--- config.mk ---
export PLATFORM = ihp-sg13g2
export DESIGN_NAME = arb4_rr_grant
export DESIGN_NICKNAME = d
export VERILOG_FILES = /design/src/rtl/arb4_rr_grant.sv
export SDC_FILE = /design/constraint.sdc
export NUM_CORES = 1
export LEC_CHECK = 0
export CAP_MARGIN = 20
export CORE_UTILIZATION = 35
export DETAILED_ROUTE_END_ITERATION = 12
export DONT_BUFFER_PORTS = 1
export MAX_ROUTING_LAYER = Metal4
export PLACE_DENSITY = 0.6
export SYNTH_ARGS = -nofsm -noshare
export SYNTH_HDL_FRONTEND = slang
export SYNTH_SLANG_ARGS = --single-unit
--- constraint.sdc ---
create_clock -name clk -period 1.3 [get_ports clk]
set_input_delay 0.195 -clock clk [delete_from_list [all_inputs] [get_ports clk]]
set_output_delay 0.195 -clock clk [all_outputs]
set_load 0.1 [all_outputs]
--- src/rtl/arb4_rr_grant.sv ---
// arb4_rr_grant: 4-way arbiter, fixed priority or round-robin, with registered grant and bounded hold
module arb4_rr_grant #(
  parameter int MAX_HOLD = 8,
  parameter int HOLD_W = 4
) (
  input  logic       clk,
  input  logic       rst_n,
  input  logic [3:0] req,
  input  logic       mode,
  output logic [3:0] gnt,
  output logic [1:0] gnt_id,
  output logic       gnt_valid,
  output logic       gnt_end
);
  typedef enum logic {IDLE, GRANT} state_t;
  localparam logic [HOLD_W-1:0] LIMIT = HOLD_W'(MAX_HOLD);
  state_t state;
  logic [1:0] ptr, win, idx;
  logic [HOLD_W-1:0] cnt;
  logic release_now;
  // walk the scan order backwards so the earliest requester in order wins
  always_comb begin
    win = 2'd0;
    idx = 2'd0;
    for (int k = 3; k >= 0; k--) begin
      idx = mode ? ptr + 2'(k) : 2'(3 - k);
      if (req[idx]) win = idx;
    end
  end
  assign release_now = !req[gnt_id] || (MAX_HOLD != 0 && cnt == LIMIT);
  always_ff @(posedge clk)
    if (!rst_n) begin
      state     <= IDLE;
      gnt       <= 4'b0;
      gnt_id    <= 2'd0;
      gnt_valid <= 1'b0;
      gnt_end   <= 1'b0;
      ptr       <= 2'd0;
      cnt       <= '0;
    end else if (state == IDLE) begin
      gnt_end <= 1'b0;
      if (|req) begin
        state     <= GRANT;
        gnt       <= 4'b1 << win;
        gnt_id    <= win;
        gnt_valid <= 1'b1;
        cnt       <= HOLD_W'(1);
        if (mode) ptr <= win + 2'd1;
      end
    end else if (release_now) begin
      state     <= IDLE;
      gnt       <= 4'b0;
      gnt_id    <= 2'd0;
      gnt_valid <= 1'b0;
      gnt_end   <= 1'b1;
    end else
      cnt <= &cnt ? cnt : cnt + 1'b1;
endmodule

# Word-level counts from Yosys, hierarchy flattened
# Cells that the tools add are included.
[totals] register_bits=15 input_bits=7 output_inout_bits=8 wordCells=66
[classes] addsub=5 order_cmp=5 n_eq_ne=4 shift=1 muxes=34 bitwise_logic=1 n_reduce_logical=9
[op_table] op="$mux 4" n=7
[op_table] op="$mux 2" n=11
[op_table] op="$lt 2x3->1 const B" n=5
[op_table] op="$mux 1" n=11
[op_table] op="$bmux 1 s2" n=5
[op_table] op="$reduce_and 3->1" n=2
[op_table] op="$add 2x1->2 const B" n=2
[op_table] op="$add 2x2->2 const B" n=2
[op_table] op="$add 4x1->4 const B" n=1
[op_table] op="$eq 4x4->1 const B" n=1
[op_table] op="$ne 2x2->1 const B" n=2
[op_table] op="$reduce_and 2->1" n=2
[op_table] op="$reduce_and 4->1" n=1
[op_table] op="$reduce_or 4->1" n=1
[op_table] op="$shl 1x2->4 const A" n=1
[op_table] op="$ne 2x1->1 const B" n=1
[op_table] op="$reduce_bool 2->1" n=1
[op_table] op="$logic_not 1->1" n=1
[op_table] op="$logic_or 1x1->1" n=1
[op_table] op="$not 1->1" n=1

# Depth between registers and ports, before layout
# Gate-level depths: netlist of run 1.
[depth] depth_word=11 depth_mapped=8

# Least setup slack after synthesis of run 1
# OpenSTA, ideal clock, no wires.
[synth_timing] path_type="register to register" from="register gnt_id[0]" to="register gnt_id[0]" arrival_ns=1.276 required_time_ns=1.183 setup_slack_ns=-0.093 path_stages_with_launch=8 path_buffers=0 synth_period_minus_slack_ns=1.393 path_cell_list="dfrbpq_1 -> mux4_1 -> o21ai_1 -> or2_1 -> o21ai_1 -> nand2_1 -> o21ai_1 -> and2_1"
[synth_via] elab_chain_cells=6
[synth_lines] element="from (decl)" line="11" text="output logic [1:0] gnt_id,"
[synth_lines] element="from (signal assigned)" line="45" text="gnt_id <= win;"
[synth_lines] element="$bmux 1 s2" line="30" text="assign release_now = !req[gnt_id] || (MAX_HOLD != 0 && cnt == LIMIT);"
[synth_lines] element="$mux 1 (not written as such)" line="30"
[synth_lines] element="$logic_not 1->1" line="30"
[synth_lines] element="$logic_or 1x1->1" line="30"
[synth_lines] element="$ne 2x1->1 (no line)"
[synth_lines] element="$reduce_and 2->1 (no line)"
# No other way between the ends. The select of a mux whose other input is x is not followed.
# A chain may end at the register's enable or synchronous reset.

# Worst setup path after layout of run 1
[layout_timing] from="register ptr[1]" to="register ptr[1]"
[layout_via] elab_chain_cells=9
[layout_lines] element="from (decl)" line="18" text="logic [1:0] ptr, win, idx;"
[layout_lines] element="from (signal assigned)" line="48" text="if (mode) ptr <= win + 2'd1;"
[layout_lines] element="$add 2x2->2" line="26" text="idx = mode ? ptr + 2'(k) : 2'(3 - k);"
[layout_lines] element="$mux 2" line="26"
[layout_lines] element="$bmux 1 s2" line="27" text="if (req[idx]) win = idx;"
[layout_lines] element="$mux 1 (not written as such)" line="27"
[layout_lines] element="$mux 2 (3 in a row)" line="27"
[layout_lines] element="$mux 2 *" line="27"
[layout_lines] element="$add 2x1->2 *" line="48"
# Mark *: on every way between the ends. The rest lies on a longest branch, timed or not. The select of a mux whose other input is x is not followed.

==> results of run 1 <==
==> area by class of cell <==
cell class	instances	area [µm²]
clock buffer	7	87.1
sequential	15	738
tie	15	109
multi-input combinational	88	875
fill	297	2780
inverter	10	56.2
clock inverter	1	5.44
timing repair buffer	10	85.3
==> per-stage QoR <==
step / worst slack (ns) / area (µm²) / utilization (%) / cells
finish: 0.0764 / 1960 / 41.3 / 146
global route: 0.00300 / 1960 / 41.3 / 146
CTS: 0.0639 / 1950 / 41.1 / 146
detailed placement: 0.0751 / 1860 / 39.2 / 138
global placement: 0.0901 / 1860 / 39.2 / 138
floorplan: 0.0275 / 1830 / - / 131
==> final timing paths <==
kind / from / slack [ns] / to / cells after the start
setup / recovery: ptr[1]$_SDFFE_PN0P_ / 0.08 / ptr[1]$_SDFFE_PN0P_ / 7
hold / removal: rst_n / 0.1 / gnt_id[0]$_SDFFE_PN0P_ / 1
setup reg to reg: ptr[1]$_SDFFE_PN0P_ / 0.08 / ptr[1]$_SDFFE_PN0P_ / 7
hold reg to reg: gnt[3]$_SDFFE_PN0P_ / 0.30 / gnt[3]$_SDFFE_PN0P_ / 2
==> cell families (layout without fill, tap and decap cells) <==
family                    after synthesis  after routing
buffers and inverters                  13             28
other                                   1             15
AOI/OAI and AO/OA                      31             31
DFF                                    15             15
xor gates and xnor gates                1              1
muxes                                   3              3
and+or+nand+nor                        53             53
==> worst register-to-register path, stage delays in order, from the launching register on <==
cell      delay (ns)
dfrbpq_1        0.23
nand2b_1        0.11
o21ai_1         0.12
nand2_1         0.09
a21oi_2         0.11
mux2_2          0.23
xnor2_1         0.12
a21oi_1         0.08
==> power groups by stage <==
stage	registers [mW]	clock network [mW]	logic [mW]
final	0.690	0.279	0.244
after global routing	0.694	0.309	0.263
after CTS	0.689	0.287	0.241
after detailed placement	0.696	0	0.240
after global placement	0.695	0	0.239
after floorplan	0.766	0	0.138
==> cells in the final DEF (no fill, tap or decap), drive strengths merged <==
cell type and instances:
xnor2 1, nand2 10, nor2b 2, mux2 2
nor4 1, mux4 1, nand3 3, and3 2
and2 3, a21o 1, buf 17, nor3 4
a21oi 15, nand2b 9, nor2 14, tiehi 15
inv 11, o21ai 8, or3 1, or2 3
dfrbpq 15, a22oi 6, a221oi 1, nand3b 1
==> per-layer routing <==
layer / wire length (µm) / part of all wire, % / vias to the layer above / global-route usage, %
Metal1: - / - / 456 / -
Metal2: 1630 / 55 / 377 / 11.2
Metal3: 1220 / 41 / 27 / 5.99
Metal4: 114 / 3.8 / 0 / 0
Metal5: 0 / 0 / - / -
==> sequential cells by signal, summed over array words and instances, names as in the netlist <==
name	flops
gnt_end	1
ptr	2
gnt_valid	1
cnt	4
gnt_id	2
gnt	4
state	1
==> run metrics, run 1 <==
setup repair after global routing missed its margin=false; TritonCTS clock tree=done; share of the synthesized area in the top cell type=between 40% and 50%; crit end category=flip-flop; global placer's final weighted congestion=a little under 0.6; total number of clock tree sinks=15; final critical path time including I/O delays and setup=~1.2 ns; maximum clock frequency=around 800 MHz; required time at the endpoint of the critical path=1.36 ns; Final Total Pwr=around 1.2 mW; Mean Syn Cell Area=approximately 15 µm²; leading cell types by total area after synthesis=dfrbpq_1, a21oi_1, nor2_1; smallest hold slack=roughly 0.095 ns; Initial DRC Count=46; Detail Placement HPWL=around 2400 µm; tapcell count=0; Hold Buf Count CTS=0; total global-route track usage=5.74%; Switch Pwr=between 300 and 400 µW; transition at the pin with the smallest max-transition slack=around 0.46 ns; min-delay worst type=input pin to flip-flop; ordered list of cells on the worst path=nand2b_1, o21ai_1, nand2_1, a21oi_2, mux2_2, xnor2_1, a21oi_1; top post-synthesis cells by count=dfrbpq_1, a21oi_1, nor2_1; largest stage delay on the critical path=around 0.23 ns; cells resized by post-CTS repair=0; total congestion overflow after global routing=0; most area-hungry cell type in the Yosys netlist=dfrbpq_1; width of the die=105 µm; DRC Markers=0; # setup viols final=0; simple-gate share of the synthesized area=between 20% and 30%; starting utilization of the core area=a little over a third; cell at the slowest stage of the critical path=dfrbpq_1; average vias per placed instance=5.89; standby leakage power=181 nW; peak supply drop=just over 3 mV; largest family of logic cells by synthesized area=simple AND/OR/NAND/NOR gates; delay-heaviest family, CP=compound AO/OA/AOI/OAI gates; largest fanout on the critical path=8; H-tree lvl count=2; Area Growth Syn to Fin=13.2%; outcome=completed; standard-cell row count=18; area share of xor/xnor cells in the synthesized design=less than 1%; Top-Level Pins=15; Unique masters post-synth=30; initial antenna violation count=0; clock slew seen by the registers of the worst setup and hold paths=around 0.040 ns; most common cell in the synthesized netlist=dfrbpq_1; Routed Wire Length=about 3000 µm; number of vias in the routed layout=860; number of inserted diodes=0; internal power of the cells=roughly 910 µW; period utilization=about 94%; CP arrival=1.28 ns; sequential area share after synthesis=a little over two fifths; critical setup path kind=flip-flop to flip-flop; IO buf count=0; sequential cell fraction of total power=a little under three fifths; cell area power density=roughly 620 mW/mm²; flip-flop and latch count after synthesis=15; number of max-fanout violations in the final report=0; count of mapped cells out of synthesis=between 100 and 150; largest net degree at the start of global routing=10; final slew viol count=0; most instantiated flip-flop cell in the synthesis netlist=dfrbpq_1; switching power share of the total=roughly a quarter; CORE AREA=about 0.0047 mm²; cell area after technology mapping=about 0.0017 mm²; clock buffers created by TritonCTS=5; Clock Power Share=a little under a quarter; mux share of post-synthesis cell area=roughly 4.4%; final hold violation count=0; Die H=105 µm; first-pass GRT wire length=between 4000 and 5000 µm; number of max-capacitance violations reported=0; sort of element at the start of the critical path=flip-flop; Synthesis Warnings=1; post-CTS setup buffer count=0; logic gate share of total power=between 20% and 30%; post-route setup TNS=0 ns; root buffer selected by CTS=buf_4; Max Buffers Root-to-Sink=2; share of cells above drive strength 1=12.3%; Buf+Inv Stages, Crit Path=0; vias in the first global route=roughly 840; worst skew pair latency=between 0.15 and 0.2 ns; detailed-routing iteration count for the pre-antenna-repair pass=4; NumNets Final=approximately 150; total die area=0.0111 mm²; Slew headroom=about 80%; post-route antenna net violation count=0; setup clock skew after layout=around 0.0037 ns; Compound-Gate Fraction of Synth Area=18.1%; post-DR wirelength/cell=20.3 µm
Power figures use the tool's default switching activity.
==> run 2: changes to the inputs <==
--- a/config.mk
+++ b/config.mk
@@ -5,6 +5,7 @@
 export SDC_FILE = /design/constraint.sdc
 export NUM_CORES = 1
 export LEC_CHECK = 0
+export ABC_AREA = 1
 export CAP_MARGIN = 20
 export CORE_UTILIZATION = 35
 export DETAILED_ROUTE_END_ITERATION = 12
==> constraint.sdc (replaced) <==
create_clock -name clk -period 1.3 [get_ports clk]
set_input_delay 0.13 -clock clk [delete_from_list [all_inputs] [get_ports clk]]
set_output_delay 0.13 -clock clk [all_outputs]
set_load 0.1 [all_outputs]
==> run 2 against run 1 <==
Compared with the run above:
- fmax rose by 5.5%
- design area rose by 0.83%
- combinational power rose by 26%
- setup slack improved by 0.064 ns
- sequential share of layout area fell by 0.50 points
==> run metrics, run 2 <==
sort of element at the start of the critical path=flip-flop (unchanged); total congestion overflow after global routing=0 (unchanged); switching power share of the total=28.0% (was 25.0%); TritonCTS clock tree=done (unchanged); standby leakage power=176 nW (was 181 nW); share of the synthesized area in the top cell type=42.5% (about the same); Metal2 Routed Length=1610 µm (was 1630 µm); min-delay worst type=input pin to flip-flop (unchanged); sequential cell fraction of total power=55.6% (was 56.9%); number of max-fanout violations in the final report=0 (unchanged); transition at the pin with the smallest max-transition slack=0.446 ns (was 0.460 ns); largest fanout on the critical path=6 (was 8); top post-synthesis cells by count=nand2_1, a21oi_1, dfrbpq_1, inv_1, nor2_1 (was dfrbpq_1, a21oi_1, nor2_1); most area-hungry cell type in the Yosys netlist=dfrbpq_1 (unchanged); cell area after technology mapping=0.00173 mm² (unchanged); most common cell in the synthesized netlist=nand2_1 (was dfrbpq_1); internal power of the cells=904 µW (was 909 µW); peak supply drop=5.07 mV (was 3.02 mV); final worst setup slack=0.140 ns (was 0.0764 ns); outcome=completed (unchanged); final hold violation count=0 (unchanged); NumNets Final=170 (was 152); count of mapped cells out of synthesis=133 (was 117); tapcell count=0 (unchanged); first-pass GRT wire length=5060 µm (was 4920 µm); final slew viol count=0 (unchanged); most common library cell in the layout ignoring fill and taps=nand2_1 (was tiehi); Mean Syn Cell Area=13.0 µm² (was 14.8 µm²); Initial DRC Count=54 (was 46); clock slew seen by the registers of the worst setup and hold paths=0.04 ns (about the same); filler instances=323 (was 297); worst-case register-to-register setup slack=0.14 ns (was 0.08 ns); cells resized by post-CTS repair=0 (unchanged); Top Registers=cnt x4, gnt x4 (unchanged); DRC Markers=0 (unchanged); total global-route track usage=5.78% (was 5.74%); logic gate share of total power=24.5% (was 20.1%); Detail Placement HPWL=2360 µm (was 2380 µm); sequential area share after synthesis=42.5% (about the same); final critical path time including I/O delays and setup=1.16 ns (was 1.22 ns); average vias per placed instance=5.27 (was 5.89); initial antenna violation count=0 (unchanged); Max Buffers Root-to-Sink=2 (unchanged); post-route setup TNS=0 ns (unchanged); highest-count cells in the layout ignoring fill and taps=nand2_1, a21oi_1, dfrbpq_1, tiehi, inv_1 (was tiehi, nor2_1, a21oi_1, dfrbpq_1, inv_1); number of placed instances, taps included=156 (was 138); vias in the first global route=917 (was 841); smallest hold slack=0.0323 ns (was 0.0954 ns); period utilization=89.2% (was 94.1%); CORE AREA=0.00474 mm² (unchanged); total number of clock tree sinks=15 (unchanged); amount of wire on Metal3 after detailed routing=1250 µm (was 1220 µm); Area Growth Syn to Fin=14.2% (was 13.2%); Top-Level Pins=15 (unchanged); Reg area=735 µm² (was 738 µm²); origin of the worst setup path=ptr[0]$_SDFFE_PN0P_ (was ptr[1]$_SDFFE_PN0P_); setup repair after global routing missed its margin=false (unchanged); endpoint of the lowest-slack register-to-register path=gnt[1]$_SDFFE_PN0P_ (was ptr[1]$_SDFFE_PN0P_); worst skew pair latency=0.18 ns (about the same); Hold Buf Count CTS=0 (unchanged); flip-flop and latch count after synthesis=15 (unchanged); Die H=105 µm (unchanged); area of the multi-input gates=875 µm² (unchanged); H-tree lvl count=2 (unchanged); number of non-filler instances in the completed layout=162 (was 146); Slew headroom=82.2% (was 81.7%); share of cells above drive strength 1=14.2% (was 12.3%); most instantiated flip-flop cell in the synthesis netlist=dfrbpq_1 (unchanged); Critical Path End=gnt[1]$_SDFFE_PN0P_ (was ptr[1]$_SDFFE_PN0P_); post-CTS setup buffer count=0 (unchanged); cell area power density=637 mW/mm² (was 620 mW/mm²); post-route antenna net violation count=0 (unchanged); Switch Pwr=351 µW (was 303 µW); critical setup path kind=flip-flop to flip-flop (unchanged); maximum clock frequency=862 MHz (was 817 MHz); required time at the endpoint of the critical path=1.36 ns (about the same); largest net degree at the start of global routing=9 (was 10); starting utilization of the core area=36.5% (unchanged); CP arrival=1.22 ns (was 1.28 ns); setup clock skew after layout=0.00368 ns (about the same); number of inserted diodes=0 (unchanged); IO buf count=0 (unchanged); Reg-to-Reg Start=ptr[0]$_SDFFE_PN0P_ (was ptr[1]$_SDFFE_PN0P_); post-DR wirelength/cell=18.0 µm (was 20.3 µm); logic depth of the worst register-to-register path=11 (was 7); standard-cell row count=18 (unchanged); Routed Wire Length=2920 µm (was 2960 µm); root buffer selected by CTS=buf_4 (unchanged); Synthesis Warnings=1 (unchanged); global placer's final weighted congestion=0.562 (was 0.585); clock buffers created by TritonCTS=5 (unchanged); width of the die=105 µm (unchanged); leading cell types by total area after synthesis=dfrbpq_1, nand2_1, a21oi_1 (was dfrbpq_1, a21oi_1, nor2_1); number of vias in the routed layout=854 (was 860); Clock Power Share=19.9% (was 23.0%); detailed-routed wire length on Metal4=59 µm (was 114 µm); number of max-capacitance violations reported=0 (unchanged); total die area=0.0111 mm² (unchanged); # setup viols final=0 (unchanged); crit end category=flip-flop (unchanged); Unique masters post-synth=19 (was 30); dpl ws=0.163 ns (was 0.0751 ns); detailed-routing iteration count for the pre-antenna-repair pass=4 (unchanged)
-- run 2: worst min-delay path by stage --
stage	from	to	cells past startpoint
6_report	rst_n	ptr[0]$_SDFFE_PN0P_	2
5_1_grt	rst_n	ptr[0]$_SDFFE_PN0P_	2
4_1_cts	rst_n	ptr[0]$_SDFFE_PN0P_	2
3_5_place_dp	rst_n	ptr[0]$_SDFFE_PN0P_	2
3_3_place_gp	rst_n	cnt[2]$_SDFFE_PN0P_	2
2_1_floorplan	rst_n	cnt[2]$_SDFFE_PN0P_	2
-- run 2: cell type report --
type	instances	share of cell area [%]
Tie cell	15	5.52
Multi-Input combinational cell	100	44.3
Clock buffer	5	3.68
Clock inverter	1	0.276
Timing Repair Buffer	9	3.31
Inverter	17	5.61
Sequential cell	15	37.3
-- run 2: cell families (layout without fill, tap and decap cells) --
logic type	Yosys count	in the layout	synth area share [%]
buffers and inverters	17	32	6.41
DFF	15	15	42.5
AOI/OAI and AO/OA	24	24	12.6
and+or+nand+nor	76	76	38.0
other	1	15	0.420
-- run 2: power groups by stage --
| stage | clock network (mW) | logic [mW] | registers (mW) |
|---|---|---|---|
| floorplan | 0 | 0.164 | 0.798 |
| global placement | 0 | 0.306 | 0.704 |
| detailed placement | 0 | 0.308 | 0.706 |
| CTS | 0.261 | 0.310 | 0.699 |
| global route | 0.282 | 0.343 | 0.702 |
| finish | 0.250 | 0.307 | 0.699 |
-- run 2: layer usage --
layer   part of all wire (%)  vias up  GRT usage, %
Metal1                     -      483             -
Metal3                    43       13          6.62
Metal4                   2.0        0             0
Metal5                     0        -             -
Metal2                    55      358          10.4
-- run 2: worst max-delay path: stages, from the launching register on --
cell	delay, ns
dfrbpq_1	0.23
inv_8	0.04
nand2_2	0.07
nand2_1	0.06
nand2_2	0.06
nand2_2	0.05
nand2_1	0.07
nand2_2	0.04
nand3_1	0.12
nand2_2	0.11
nand3_1	0.10
a21oi_1	0.08
-- run 2: stage by stage --
stage / utilization, % / power, mW / cell area [µm²]
finish: 41.6 / 1.26 / 1970
global route: 41.6 / 1.33 / 1970
CTS: 41.6 / 1.27 / 1970
detailed placement: 40.0 / 1.01 / 1890
global placement: 40.0 / 1.01 / 1890
floorplan: - / 0.962 / 1830
==> run 3: changes to the inputs <==
--- a/config.mk
+++ b/config.mk
@@ -7,6 +7,7 @@
 export LEC_CHECK = 0
 export ABC_AREA = 1
 export CAP_MARGIN = 20
+export CORE_MARGIN = 25
 export CORE_UTILIZATION = 35
 export DETAILED_ROUTE_END_ITERATION = 12
 export DONT_BUFFER_PORTS = 1
==> run 3 against run 2 <==
Compared with the run above:
- clock-buffer cell count stayed put
- wire length increased by 3.4%
- hold slack better by 0.0046 ns
- sequential power is essentially flat
- setup slack worse by 0.0060 ns
- register-to-register slack is essentially flat
- combinational power about the same
- total power grew 0.13%
==> run metrics, run 3 (synthesis gave the netlist of run 2 again) <==
Metal2 Routed Length=1660 µm (was 1610 µm); initial antenna violation count=0 (unchanged); Slew headroom=82.4% (was 82.2%); starting utilization of the core area=36.5% (unchanged); CP arrival=1.22 ns (about the same); final hold violation count=0 (unchanged); Top-Level Pins=15 (unchanged); post-DR wirelength/cell=18.6 µm (was 18.0 µm); filler instances=320 (was 323); Top Registers=cnt x4, gnt x4 (unchanged); total die area=0.0145 mm² (was 0.0111 mm²); most common library cell in the layout ignoring fill and taps=nand2_1 (unchanged); total global-route track usage=4.24% (was 5.78%); number of inserted diodes=0 (unchanged); cell area power density=638 mW/mm² (was 637 mW/mm²); post-CTS setup buffer count=0 (unchanged); largest fanout on the critical path=6 (unchanged); amount of wire on Metal3 after detailed routing=1300 µm (was 1250 µm); width of the die=120 µm (was 105 µm); TritonCTS clock tree=done (unchanged); post-route setup TNS=0 ns (unchanged); number of vias in the routed layout=845 (was 854); highest-count cells in the layout ignoring fill and taps=nand2_1, a21oi_1, dfrbpq_1, tiehi, inv_1 (unchanged); number of max-fanout violations in the final report=0 (unchanged); share of cells above drive strength 1=14.2% (unchanged); min-delay worst type=input pin to flip-flop (unchanged); Detail Placement HPWL=2510 µm (was 2360 µm); final slew viol count=0 (unchanged); DRC Markers=0 (unchanged); transition at the pin with the smallest max-transition slack=0.442 ns (was 0.446 ns); detailed-routed wire length on Metal4=57 µm (was 59 µm); vias in the first global route=830 (was 917); CORE AREA=0.00474 mm² (unchanged); number of placed instances, taps included=156 (unchanged); root buffer selected by CTS=buf_4 (unchanged); final critical path time including I/O delays and setup=1.17 ns (was 1.16 ns); peak supply drop=2.88 mV (was 5.07 mV); clock slew seen by the registers of the worst setup and hold paths=0.04 ns (about the same); setup clock skew after layout=0.00368 ns (about the same); Die H=120 µm (was 105 µm); total congestion overflow after global routing=0 (unchanged); standard-cell row count=18 (unchanged); area of the multi-input gates=875 µm² (unchanged); sort of element at the start of the critical path=flip-flop (unchanged); setup repair after global routing missed its margin=false (unchanged); total number of clock tree sinks=15 (unchanged); Initial DRC Count=27 (was 54); average vias per placed instance=5.22 (was 5.27); crit end category=flip-flop (unchanged); NumNets Final=170 (unchanged); first-pass GRT wire length=4780 µm (was 5060 µm); largest net degree at the start of global routing=9 (unchanged); number of non-filler instances in the completed layout=162 (unchanged); H-tree lvl count=2 (unchanged); standby leakage power=175 nW (was 176 nW); worst skew pair latency=0.18 ns (about the same); Area Growth Syn to Fin=14.2% (unchanged); tapcell count=0 (unchanged); detailed-routing iteration count for the pre-antenna-repair pass=4 (unchanged); Reg area=735 µm² (unchanged); global placer's final weighted congestion=0.607 (was 0.562); share of the core filled with cells=41.6% (unchanged); period utilization=89.7% (was 89.2%); fin area=0.00197 mm² (unchanged); cells resized by post-CTS repair=0 (unchanged); outcome=completed (unchanged); required time at the endpoint of the critical path=1.35 ns (was 1.36 ns); IO buf count=0 (unchanged); clock buffers created by TritonCTS=5 (unchanged); post-route antenna net violation count=0 (unchanged); maximum clock frequency=858 MHz (was 862 MHz); Placed Instance Area=0.00189 mm² (unchanged); Hold Buf Count CTS=0 (unchanged); number of max-capacitance violations reported=0 (unchanged); Routed Wire Length=3010 µm (was 2920 µm); critical setup path kind=flip-flop to flip-flop (unchanged); # setup viols final=0 (unchanged); Max Buffers Root-to-Sink=2 (unchanged)
-- run 3: cell counts in the layout (fill, tap and decap cells not counted) --
Identical to the previous run, type by type.
-- run 3: cell type report --
| type | instances | share of cell area, % |
|---|---|---|
| clock buffers | 5 | 3.68 |
| repair buffers | 9 | 3.31 |
| inverters | 17 | 5.61 |
| clock inverters | 1 | 0.276 |
| flip-flops and latches | 15 | 37.3 |
| multi-input cells | 100 | 44.3 |
| tie cells | 15 | 5.52 |
-- run 3: power breakdown --
part | switching (mW) | internal (mW) | total [mW]
registers | 0.0180 | 0.681 | 0.699
clock network | 0.108 | 0.143 | 0.251
logic | 0.227 | 0.0807 | 0.307
-- run 3: through the flow --
| stage | total power, mW | hold slack (ns) | setup slack [ns] |
|---|---|---|---|
| final | 1.26 | 0.0370 | 0.134 |
| after floorplan | 0.962 | 0.216 | 0.00197 |
| after global placement | 1.01 | 0.225 | 0.145 |
| after CTS | 1.27 | 0.0373 | 0.125 |
| after detailed placement | 1.02 | 0.230 | 0.148 |
| after global routing | 1.32 | 0.0305 | 0.0104 |
-- run 3: worst max-delay path: stages (launching register included) --
cell and delay (ns):
dfrbpq_1 0.23, inv_8 0.04, nand2_2 0.07, nand2_1 0.05, nand2_1 0.05, nand2_1 0.06
nand2_1 0.07, nand2_2 0.04, nand3_1 0.12, nand2_2 0.12, nand3_1 0.10, a21oi_1 0.08
-- run 3: final timing paths --
path                            slack (ns)                start  cells after the start                  end
worst min register to register        0.29  cnt[2]$_SDFFE_PN0P_                      2  cnt[2]$_SDFFE_PN0P_
worst max register to register        0.13  ptr[0]$_SDFFE_PN0P_                     11  gnt[1]$_SDFFE_PN0P_
worst max-delay path                  0.13  ptr[0]$_SDFFE_PN0P_                     11  gnt[1]$_SDFFE_PN0P_
worst min-delay path                  0.04                rst_n                      2  cnt[2]$_SDFFE_PN0P_
-- run 3: routing by layer --
| metal | track usage, % | vias up | part of all wire, % |
|---|---|---|---|
| Metal5 | - | - | 0 |
| Metal4 | 0 | 0 | 1.9 |
| Metal3 | 4.73 | 15 | 43 |
| Metal2 | 7.86 | 345 | 55 |
| Metal1 | - | 485 | - |
